[src/rtl/store_unit_s_pkg.sv]
// Shared definitions for the S-type store unit: opcode, func3 encodings, FSM states.
// Latency: n/a (constants, types and a pure helper function only).
// Backpressure: n/a.
package store_unit_s_pkg;

    localparam logic [6:0] OPCODE_S = 7'h23;

    localparam logic [2:0] F3_SB = 3'd0;
    localparam logic [2:0] F3_SH = 3'd1;
    localparam logic [2:0] F3_SW = 3'd2;

    typedef enum logic [1:0] {
        IDLE  = 2'd0,
        READ  = 2'd1,
        WRITE = 2'd2,
        DONE  = 2'd3
    } state_t;

    // Sign-extend the 12-bit S-type immediate to 32 bits.
    function automatic logic [31:0] sext12(input logic [11:0] imm);
        return {{20{imm[11]}}, imm};
    endfunction

endpackage

[src/rtl/store_unit_s_lane_merge.sv]
// Lane merge: overlays store data onto a read-back word for SB/SH; SW passes data through.
// Latency: purely combinational.
// Backpressure: none.
// Ports: rdata (word read from RAM), wdata (rs2 store data), func3 (store width),
//        ea_lo (effective address bits [1:0]) -> merged (word to write).
module store_lane_merge
    import store_unit_s_pkg::*;
(
    input  logic [31:0] rdata,
    input  logic [31:0] wdata,
    input  logic [2:0]  func3,
    input  logic [1:0]  ea_lo,
    output logic [31:0] merged
);

    always_comb begin
        merged = wdata;
        case (func3)
            F3_SB: begin
                merged = rdata;
                merged[{ea_lo, 3'b000} +: 8] = wdata[7:0];
            end
            F3_SH: begin
                merged = rdata;
                // Only ea[1] selects the half; ea[0] never shifts the lane.
                if (ea_lo[1]) begin
                    merged[31:16] = wdata[15:0];
                end else begin
                    merged[15:0] = wdata[15:0];
                end
            end
            default: merged = wdata;
        endcase
    end

endmodule

[src/rtl/store_unit_s.sv]
// RV32I S-type store unit (SB/SH/SW) for a word RAM without byte enables; SB/SH do read-modify-write.
// Latency: accept edge to oDONE cycle is 2 cycles for SW, RAM_RD_LATENCY+2 for SB/SH, 1 for illegal func3.
// Backpressure: none; iSTART outside IDLE is dropped (no queueing), oBUSY tells the sequencer to wait.
// Ports: iCLK/iRST clock and async active-high reset; iSTART/iIR/iREG_OUT1/iREG_OUT2 request;
//        oRS1/oRS2 register-file read indices; oRAM_* word RAM port with iRAM_DATA read data;
//        oBUSY/oDONE status; oMISALIGNED trap pulse, present only with STORE_MISALIGN_TRAP_EN defined.
// Build option: STORE_MISALIGN_TRAP_EN turns misaligned SH/SW into a no-access trap completion.
module store_unit_s #(
    parameter logic [6:0]  OPCODE_S       = 7'h23,
    parameter int unsigned RAM_RD_LATENCY = 1
) (
    input  logic        iCLK,
    input  logic        iRST,
    input  logic        iSTART,
    input  logic [31:0] iIR,
    output logic [4:0]  oRS1,
    output logic [4:0]  oRS2,
    input  logic [31:0] iREG_OUT1,
    input  logic [31:0] iREG_OUT2,
    output logic        oRAM_CE,
    output logic        oRAM_RD,
    output logic        oRAM_WR,
    output logic [31:0] oRAM_ADDR,
    output logic [31:0] oRAM_WDATA,
    input  logic [31:0] iRAM_DATA,
    output logic        oBUSY,
`ifdef STORE_MISALIGN_TRAP_EN
    output logic        oDONE,
    output logic        oMISALIGNED
`else
    output logic        oDONE
`endif
);

    import store_unit_s_pkg::*;

    // Counter preload: READ lasts RAM_RD_LATENCY cycles, data captured when it hits zero.
    localparam logic [2:0] RD_CNT_INIT = 3'(RAM_RD_LATENCY - 1);

    state_t      state;
    state_t      state_nxt;
    logic [31:0] ea;
    logic [31:0] wdata;
    logic [2:0]  func3;
    logic [31:0] rdata;
    logic [2:0]  rd_cnt;
    logic [31:0] merged;

    logic        accept;
    logic [31:0] ea_in;
    logic [2:0]  f3_in;
    logic        mis_in;

    assign oRS1 = iIR[19:15];
    assign oRS2 = iIR[24:20];

    assign accept = iSTART && (state == IDLE) && (iIR[6:0] == OPCODE_S);
    assign ea_in  = iREG_OUT1 + sext12({iIR[31:25], iIR[11:7]});
    assign f3_in  = iIR[14:12];

`ifdef STORE_MISALIGN_TRAP_EN
    logic mis_q;
    assign mis_in = ((f3_in == F3_SH) && ea_in[0]) ||
                    ((f3_in == F3_SW) && (ea_in[1:0] != 2'b00));
    assign oMISALIGNED = (state == DONE) && mis_q;
`else
    assign mis_in = 1'b0;
`endif

    // Next-state logic.
    always_comb begin
        state_nxt = state;
        case (state)
            IDLE: begin
                if (accept) begin
                    // Illegal widths and trapped misalignments complete without touching RAM.
                    if ((f3_in > F3_SW) || mis_in) begin
                        state_nxt = DONE;
                    end else if (f3_in == F3_SW) begin
                        state_nxt = WRITE;
                    end else begin
                        state_nxt = READ;
                    end
                end
            end
            READ:    if (rd_cnt == 3'd0) state_nxt = WRITE;
            WRITE:   state_nxt = DONE;
            DONE:    state_nxt = IDLE;
            default: state_nxt = IDLE;
        endcase
    end

    // State and latched operands.
    always_ff @(posedge iCLK or posedge iRST) begin
        if (iRST) begin
            state  <= IDLE;
            ea     <= '0;
            wdata  <= '0;
            func3  <= '0;
            rdata  <= '0;
            rd_cnt <= '0;
`ifdef STORE_MISALIGN_TRAP_EN
            mis_q  <= 1'b0;
`endif
        end else begin
            state <= state_nxt;
            if (accept) begin
                ea     <= ea_in;
                wdata  <= iREG_OUT2;
                func3  <= f3_in;
                rd_cnt <= RD_CNT_INIT;
`ifdef STORE_MISALIGN_TRAP_EN
                mis_q  <= mis_in;
`endif
            end
            if (state == READ) begin
                if (rd_cnt == 3'd0) begin
                    rdata <= iRAM_DATA;
                end else begin
                    rd_cnt <= rd_cnt - 3'd1;
                end
            end
        end
    end

    store_lane_merge u_merge (
        .rdata  (rdata),
        .wdata  (wdata),
        .func3  (func3),
        .ea_lo  (ea[1:0]),
        .merged (merged)
    );

    // RAM-side outputs decode state and latched registers only, never live inputs.
    assign oRAM_CE    = (state == READ) || (state == WRITE);
    assign oRAM_RD    = (state == READ);
    assign oRAM_WR    = (state == WRITE);
    assign oRAM_ADDR  = oRAM_CE ? {ea[31:2], 2'b00} : 32'd0;
    assign oRAM_WDATA = (state == WRITE) ? merged : 32'd0;
    assign oBUSY      = (state != IDLE);
    assign oDONE      = (state == DONE);

endmodule

[config.mk]
export PLATFORM = ihp-sg13g2
export DESIGN_NAME = store_unit_s
export DESIGN_NICKNAME = d
export VERILOG_FILES = /design/src/rtl/store_unit_s_pkg.sv /design/src/rtl/store_unit_s_lane_merge.sv /design/src/rtl/store_unit_s.sv
export SDC_FILE = /design/constraint.sdc
export NUM_CORES = 1
export LEC_CHECK = 0
export ABC_AREA = 1
export BUFFER_PORTS_ARGS = -buffer_cell sg13g2_buf_2
export CAP_MARGIN = 0
export CELL_PAD_IN_SITES_DETAIL_PLACEMENT = 2
export CELL_PAD_IN_SITES_GLOBAL_PLACEMENT = 2
export CORE_MARGIN = 24
export CORE_UTILIZATION = 36
export DETAILED_ROUTE_END_ITERATION = 12
export GPL_TIMING_DRIVEN = 0
export MAX_ROUTING_LAYER = Metal4
export PLACE_DENSITY_LB_ADDON = 0.1
export SLEW_MARGIN = 30
export SYNTH_ARGS = -nofsm -noshare
export SYNTH_HDL_FRONTEND = slang
export SYNTH_SLANG_ARGS = --single-unit
[constraint.sdc]
create_clock -name iCLK -period 4.01 [get_ports iCLK]
set_input_delay 0.802 -clock iCLK [delete_from_list [all_inputs] [get_ports iCLK]]
set_output_delay 0.802 -clock iCLK [all_outputs]
set_load 0.005 [all_outputs]
==> reports/metrics.cfg, run 1 <==
[run_status]
outcome = finished, violations left
violations = fanout limit

[layout]
final_common_cell = buf_2
nets = 1174
final_cell_mix = buf_2, dfrbpq_1, nand2_1
diodes = 0
drive_gt1_frac = 0.2297
fillCellCount = 2115
areaGrowthSynthToFinish_pct = 25.04
design_area_um2 = 14540

[drt]
routed_wl_um = 35310
top_layer = Metal4
wire_per_inst_um = 33.66
wl_metal3_um = 15410
first_pass_iters = 4
drc = 0
ant_nets = 0
metal4_length_um = 465
first_iter_violations = 254
vias = 6133
metal2_length_um = 19420
vias_per_cell = 5.847

[clocking]
cts_setup_buffers = 0
cts_tree = built
cts_resized = 0
clk_transition_reported_paths_ns = 0.03
clk_latency_ns = 0.30
root_buffer = buf_8
cts_max_level = 4
numCtsBuffers = 17
hold_buffers = 0
cts_buffer_depth = 2
cts.sinks = 104

[sta]
maxSlewViolCount = 0
period_needed_ns = 3.329
tns_ns = 0
setup_violations = 0
fin_skew_ns = 0.004804
hold_violations = 0
maxSlewHeadroom = 0.8536
fmax_mhz = 300.3
drv_fanout = 1
finalCritPeriodShare = 0.8303
rsz0062_at_grt = false
tightestPinTransition_ns = 0.3670
timing.final.ws_setup_ns = 0.6805

[grt]
grt_overflow = 0
grt_pass1_wl_um = 52340
grt_max_degree = 17
grt_pass1_vias = 7046
antenna_found_initial = 0
track_usage = 0.1247

[setup_path]
path_max_fanout = 8
cp-start-kind = flip-flop
arrival_ns = 2.53
crit_path_end_kind = output port
crit_type = reg -> out
worstPathRequired_ns = 3.21

[synthesis]
synth_area_leaders = dfrbpq_1, mux2_1, nand2_1
avgSynthCellArea_um2 = 14.89
synth.distinct_cells = 31
yosys.area.top_type = dfrbpq_1
syn_area_um2 = 11630
ys.flop_type = dfrbpq_1
synth-seq-cells = 104
ys_warn_count = 1
yosysSeqAreaShare = 0.4381
syn_inst = 781
yosysTopAreaCellShare = 0.4381

[floorplanning]
die-area_um2 = 51870
tap-cell-count = 0
die_h_um = 227.7
placementRows = 46
initial_utilization = 0.3726
fp.coreArea_um2 = 31210
fp.dieW_um = 227.7
io_pins = 210

[power_and_ir_drop]
powerDensity_nw_per_um2 = 256.5
leakage_nw = 1093
ir_worst_vdd_mv = 4.324

[placed_design]
numPortBuffers = 196
pre_cts_slack_ns = 1.028
place_area_um2 = 13750
gp_congestion = 0.6962
hpwl_um = 29740

[worst_hold_path]
hold_class = reg -> reg

[run]
maxCapViolCount = 0

==> metal layers <==
metal / up-vias / track usage
Metal5: - / -
Metal3: 47 / 0.1405
Metal2: 2914 / 0.2293
Metal4: 0 / 0
Metal1: 3172 / -
==> cell families (layout without fill, tap and decap cells) <==
family	Yosys count	in the layout	share of synthesized area
simple gates	302	302	0.2148
other cells	1	2	0.0006241
xor+xnor	45	45	0.05617
compound gates	149	149	0.1265
mux	56	56	0.08737
flops	104	104	0.4381
buf+inv	124	391	0.07645
==> worst paths after layout <==
check | from | end | slack, ns | depth (start not counted)
min reg2reg | ea[8] | ea[8] | 0.29 | 2
min in group asynchronous | iRST | rd_cnt[2] | 1.04 | 3
max in group asynchronous | iRST | rdata[19] | 2.39 | 5
max reg2reg | state[0] | state[1] | 2.48 | 8
max | func3[1] | oRAM_WDATA[6] | 0.68 | 14
min | ea[8] | ea[8] | 0.29 | 2
==> cell type report <==
cell class                      count  area [um2]  share of cell area
Multi-Input combinational cell    552        5639              0.3878
Sequential cell                   104        5095              0.3503
Timing Repair Buffer              242        2112              0.1452
Clock buffer                       17       749.3             0.05153
Buffer                             47       466.3             0.03206
Inverter                           77       422.8             0.02907
Clock inverter                      8       43.55            0.002994
Tie cell                            2       14.52           0.0009981
==> critical path, cell delays in order, from the launching register on <==
cell,delay [ns]
dfrbpq_1,0.18
nor2_1,0.14
inv_1,0.09
buf_1,0.19
nor2_1,0.33
nor2_1,0.10
buf_1,0.12
buf_1,0.18
a21o_1,0.16
buf_1,0.16
buf_1,0.14
buf_1,0.17
o21ai_1,0.13
a21oi_1,0.06
buf_2,0.10
==> sequential cells by signal, indices dropped and copies added, names as in the netlist <==
register and count:
state 2, func3 3, rd_cnt 3, rdata 32, ea 32, wdata 32
==> report_power, final <==
| group | switching (W) | internal (W) |
|---|---|---|
| registers | 0.0000914 | 0.00171 |
| logic | 0.000544 | 0.000459 |
| clock network | 0.000319 | 0.000603 |
| total | 0.000954 | 0.00278 |
==> stage by stage <==
stage	power, W	utilization	hold slack, ns	cells
after global placement	0.002762	0.4298	0.2791	978
after detailed placement	0.002818	0.4405	0.2883	1024
after global routing	0.003900	0.4659	0.3057	1049
after floorplan	0.002358	-	0.2653	782
after CTS	0.003754	0.4659	0.2965	1049
final	0.003731	0.4659	0.2911	1049
==> Yosys cell counts (4+ instances only) <==
library cell  number
mux2_1            56
a21oi_1           68
nor2_1            75
xnor2_1           23
dfrbpq_1         104
o21ai_1           46
a22oi_1           18
nand2_2           19
or2_1              4
nor2b_1           35
inv_1             75
nor3_1            12
nand3b_1           8
nand3_1           24
buf_1             42
and2_1            13
a221oi_1          13
xor2_1            22
nand2_1          103
No activity file was read; power rests on OpenSTA's default activity.
==> run 2, diff against run 1 <==
--- a/config.mk
+++ b/config.mk
@@ -11,7 +11,7 @@
 export CELL_PAD_IN_SITES_DETAIL_PLACEMENT = 2
 export CELL_PAD_IN_SITES_GLOBAL_PLACEMENT = 2
 export CORE_MARGIN = 24
-export CORE_UTILIZATION = 36
+export CORE_UTILIZATION = 30
 export DETAILED_ROUTE_END_ITERATION = 12
 export GPL_TIMING_DRIVEN = 0
 export MAX_ROUTING_LAYER = Metal4
==> constraint.sdc (replaced) <==
create_clock -name iCLK -period 2.95 [get_ports iCLK]
set_input_delay 0.59 -clock iCLK [delete_from_list [all_inputs] [get_ports iCLK]]
set_output_delay 0.59 -clock iCLK [all_outputs]
set_load 0.005 [all_outputs]
==> reports/metrics.cfg, run 2 (same netlist as run 1, synthesis figures left out) <==
[clocking]
numCtsBuffers = 17
cts_tree = built
root_buffer = buf_8
clk_transition_reported_paths_ns = 0.03
clk_latency_ns = 0.31
cts.sinks = 104
cts_buffer_depth = 2
hold_buffers = 0
cts_max_level = 4

[power_and_ir_drop]
seqPwrFrac = 0.484
leakage_nw = 1503
switching_share = 0.2524
ir_worst_vdd_mv = 5.618
comb_power_share = 0.268
switchingPower_w = 0.001276
internal_power_w = 0.003778
p_clk_frac = 0.248
powerDensity_nw_per_um2 = 346.5
total_power_w = 0.005055

[floorplanning]
die-area_um2 = 59970
tap-cell-count = 0
die_h_um = 244.9
initial_utilization = 0.3066
io_pins = 210
fp.dieW_um = 244.9
placementRows = 51
fp.coreArea_um2 = 37940

[drt]
first_iter_violations = 195
vias_per_cell = 5.768
first_pass_iters = 6
wire_per_inst_um = 33.99
vias = 6079
drc = 0
routed_wl_um = 35820
ant_nets = 0

[grt]
grt_pass1_wl_um = 52740
antenna_found_initial = 0
grt_pass1_vias = 7017
track_usage = 0.1084
grt_max_degree = 17
grt_overflow = 0

[setup_path]
ff2ff_setup_slack_ns = 1.29
arrival_ns = 2.13
cp-start-kind = flip-flop
worstPathRequired_ns = 2.36
cpMaxStageDelayCell = nor2_1
slowest_delay_ns = 0.32
crit_type = reg -> out
r2r_cells = 8
crit_path_end_kind = output port
rr_endpoint = state[1]
worstPathCellList = nor2_1 > inv_1 > buf_1 > nor2_2 > nor2_1 > buf_1 > buf_2 > nor2_1 > a221oi_1 > nor2_1 > buf_2
crit_top_cell = nor2_1
r2r_start = state[0]
path_max_fanout = 8
crit_start = func3[1]

[layout]
multi_input_comb_area_um2 = 5645
nets = 1179
final_common_cell = buf_2
diodes = 0
design_area_um2 = 14590
areaGrowthSynthToFinish_pct = 25.44
seq_area_um2 = 5095
fillCellCount = 2663
final_cell_mix = buf_2, dfrbpq_1, nand2_1
biggestRegsByFlops = ea (32), rdata (32), wdata (32)
final_cells = 1054
drive_gt1_frac = 0.2334
fin_util = 0.3846

[placed_design]
numPortBuffers = 196
hpwl_um = 30420
pre_cts_slack_ns = 0.1179
dp_cells = 1027
place_area_um2 = 13770
gp_congestion = 0.6698

[sta]
period_needed_ns = 2.723
fin_skew_ns = 0.005415
maxSlewViolCount = 0
timing.final.ws_setup_ns = 0.2271
drv_fanout = 1
hold_violations = 0
fmax_mhz = 367.2
finalCritPeriodShare = 0.9230
maxSlewHeadroom = 0.8475
tightestPinTransition_ns = 0.3823
setup_violations = 0

[worst_hold_path]
hold_class = reg -> reg
hold_end = ea[24]
hp-start = ea[24]
holdPathStages = 2

[run_status]
outcome = finished, violations left
violations = fanout limit

[run]
maxCapViolCount = 0

## run 2: changes by cell type in the layout (fill, tap and decap cells not counted), sizes merged
cell  previous run  this run
buf            306       311
## run 2: area by class of cell
type / instances / share of cell area
inverters: 77 / 0.02898
multi-input cells: 552 / 0.3869
tie cells: 2 / 0.0009949
repair buffers: 248 / 0.1481
plain buffers: 46 / 0.03146
clock buffers: 17 / 0.05136
clock inverters: 8 / 0.002985
flip-flops and latches: 104 / 0.3492
## run 2: repair_timing
| action | 4_1_cts | 5_1_grt |
|---|---|---|
| endpoints found under the setup margin | 14 | 12 |
| gates resized for setup | 3 | 2 |
| setup buffers | 0 | 3 |
| pin swaps | 1 | 1 |
## run 2: routing by layer
layer	routed length (um)	GRT usage
Metal5	0	-
Metal4	456	0
Metal3	15920	0.1252
Metal2	19440	0.1953
## run 2: worst max-delay path by stage
stage	end	slack, ns	cells after the start
2_1_floorplan	ea[0]	0.36	1
3_3_place_gp	wdata[20]	-0.59	2
3_5_place_dp	oRAM_WDATA[7]	0.12	14
4_1_cts	oRAM_WDATA[6]	0.03	14
5_1_grt	oRAM_WDATA[6]	-0.001	13
6_report	oRAM_WDATA[12]	0.23	11
## run 2: metrics by stage
stage	TNS [ns]	hold WS, ns
6_report	0	0.2894
5_1_grt	-0.002520	0.3126
4_1_cts	0	0.2947
3_5_place_dp	0	0.2851
3_3_place_gp	-56.96	0.2782
2_1_floorplan	0	0.2653
## run 2: power by group through the flow
stage                     combinational, W  clock (W)  sequential (W)
after floorplan                   0.000775          0         0.00243
after global placement             0.00131          0         0.00247
after detailed placement           0.00137          0         0.00247
after CTS                          0.00139    0.00128         0.00245
after global routing               0.00152    0.00133         0.00247
final                              0.00135    0.00125         0.00245
## run 2: critical path, delay by kind of cell (launching register included)
| kind | cells | cell delay, ns |
|---|---|---|
| and+or+nand+nor | 5 | 0.82 |
| DFF | 1 | 0.18 |
| buffers and inverters | 5 | 0.66 |
| AOI/OAI and AO/OA | 1 | 0.16 |
==> run 3, diff against run 2 <==
--- a/config.mk
+++ b/config.mk
@@ -10,12 +10,13 @@
 export CAP_MARGIN = 0
 export CELL_PAD_IN_SITES_DETAIL_PLACEMENT = 2
 export CELL_PAD_IN_SITES_GLOBAL_PLACEMENT = 2
-export CORE_MARGIN = 24
+export CORE_MARGIN = 30
 export CORE_UTILIZATION = 30
 export DETAILED_ROUTE_END_ITERATION = 12
 export GPL_TIMING_DRIVEN = 0
 export MAX_ROUTING_LAYER = Metal4
 export PLACE_DENSITY_LB_ADDON = 0.1
+export REMOVE_ABC_BUFFERS = 1
 export SLEW_MARGIN = 30
 export SYNTH_ARGS = -nofsm -noshare
 export SYNTH_HDL_FRONTEND = slang
==> reports/metrics.cfg, run 3 (same netlist as run 1, synthesis figures left out) <==
[run_status]
outcome = finished, violations left
violations = fanout limit

[placed_design]
dp_cells = 989
gp_congestion = 0.6847
hpwl_um = 31560
pre_cts_slack_ns = 0.1065
numPortBuffers = 187

[sta]
timing.final.ws_setup_ns = 0.2205
drv_fanout = 1
finalCritPeriodShare = 0.9253
maxSlewViolCount = 0
setup_violations = 0
rsz0062_at_grt = false
tightestPinTransition_ns = 0.4039
hold_violations = 0
period_needed_ns = 2.730
fmax_mhz = 366.4
maxSlewHeadroom = 0.8389
fin_skew_ns = 0.02429

[floorplanning]
placementRows = 52
die_h_um = 256.9
fp.coreArea_um2 = 38590
initial_utilization = 0.3014
fp.dieW_um = 256.9
io_pins = 210
die-area_um2 = 66000
tap-cell-count = 0

[setup_path]
worstPathRequired_ns = 2.36
crit_type = reg -> out
r2r_cells = 10
crit_path_end_kind = output port
cp-start-kind = flip-flop
ff2ff_setup_slack_ns = 1.00
path_max_fanout = 8
arrival_ns = 2.14

[clocking]
cts_buffer_depth = 2
hold_buffers = 0
clk_transition_reported_paths_ns = 0.03
cts_setup_buffers = 0
cts.sinks = 104
numCtsBuffers = 17
cts_max_level = 4
clk_latency_ns = 0.31
cts_tree = built
root_buffer = buf_8

[worst_hold_path]
hold_class = reg -> reg
holdPathStages = 2

[layout]
diodes = 0
drive_gt1_frac = 0.2327
areaGrowthSynthToFinish_pct = 21.92
fillCellCount = 2719
final_common_cell = buf_2
final_cells = 1014
final_cell_mix = buf_2, dfrbpq_1, nand2_1
nets = 1139
biggestRegsByFlops = ea (32), rdata (32), wdata (32)

[power_and_ir_drop]
leakage_nw = 1567
total_power_w = 0.005076
powerDensity_nw_per_um2 = 357.9
ir_worst_vdd_mv = 7.225

[drt]
vias = 6078
routed_wl_um = 37490
wire_per_inst_um = 36.97
first_pass_iters = 4
vias_per_cell = 5.994
drc = 0
first_iter_violations = 228
ant_nets = 0

[run]
maxCapViolCount = 0

[grt]
grt_max_degree = 17
track_usage = 0.1023
grt_overflow = 0
grt_pass1_wl_um = 53860
grt_pass1_vias = 6956
antenna_found_initial = 0

[run 3: cell types whose count changed in the layout (fill, tap and decap cells not counted)]
cell and change:
buf_1 -29, buf_4 +2, buf_16 -2, a21o_2 -1, buf_8 -3, nor2_1 -2, a21o_1 +1, buf_2 -8
nor2_2 +2
[run 3: power breakdown]
group          internal (W)  switching [W]
Clock              0.000822       0.000451
Sequential          0.00233       0.000121
Combinational      0.000607       0.000745
Total               0.00376        0.00132
[run 3: critical path: stages, from the launching register on]
cell and delay [ns]:
dfrbpq_1 0.22, buf_2 0.14, buf_2 0.14, inv_1 0.13, nor2_2 0.09, buf_4 0.12
nor2_1 0.17, buf_4 0.19, a21o_1 0.13, buf_2 0.16, o21ai_1 0.08, a21oi_1 0.13
buf_2 0.12
[run 3: per-stage QoR]
| stage | hold slack, ns | area [um2] | util | setup TNS [ns] |
|---|---|---|---|---|
| finish | 0.2891 | 14180 | 0.3675 | 0 |
| global route | 0.3055 | 14180 | 0.3675 | 0 |
| CTS | 0.2944 | 14160 | 0.3669 | 0 |
| detailed placement | 0.2843 | 13350 | 0.3461 | 0 |
| global placement | 0.2805 | 12870 | 0.3335 | -153.57 |
| floorplan | 0.2653 | 11170 | - | -12.02 |
[run 3: cell type report]
class | count | area, um2 | share of cell area
flip-flops and latches | 104 | 5095 | 0.3593
inverters | 77 | 422.8 | 0.02981
tie cells | 2 | 14.52 | 0.001024
clock buffers | 17 | 749.3 | 0.05285
repair buffers | 254 | 2205 | 0.1555
multi-input cells | 552 | 5650 | 0.3985
clock inverters | 8 | 43.55 | 0.003071
[run 3: layer usage]
metal   up-vias  routed length [um]  GRT usage
Metal2     2935               20560     0.1828
Metal1     3111                   -          -
Metal4        0                 308          0
Metal5        -                   0          -
Metal3       32               16610     0.1195
[run 3: what timing repair did]
action	in CTS	in global routing
pin swaps	0	1
gates resized for setup	5	6
setup endpoints to repair	16	16
[run 3: final timing paths]
| kind | startpoint | to |
|---|---|---|
| worst min-delay path | ea[28] | ea[28] |
| worst max-delay path | ea[1] | oRAM_WDATA[2] |
| worst max register to register | state[0] | ea[28] |
| max in group asynchronous | iRST | rdata[26] |
| worst min register to register | ea[28] | ea[28] |
| min in group asynchronous | iRST | ea[21] |
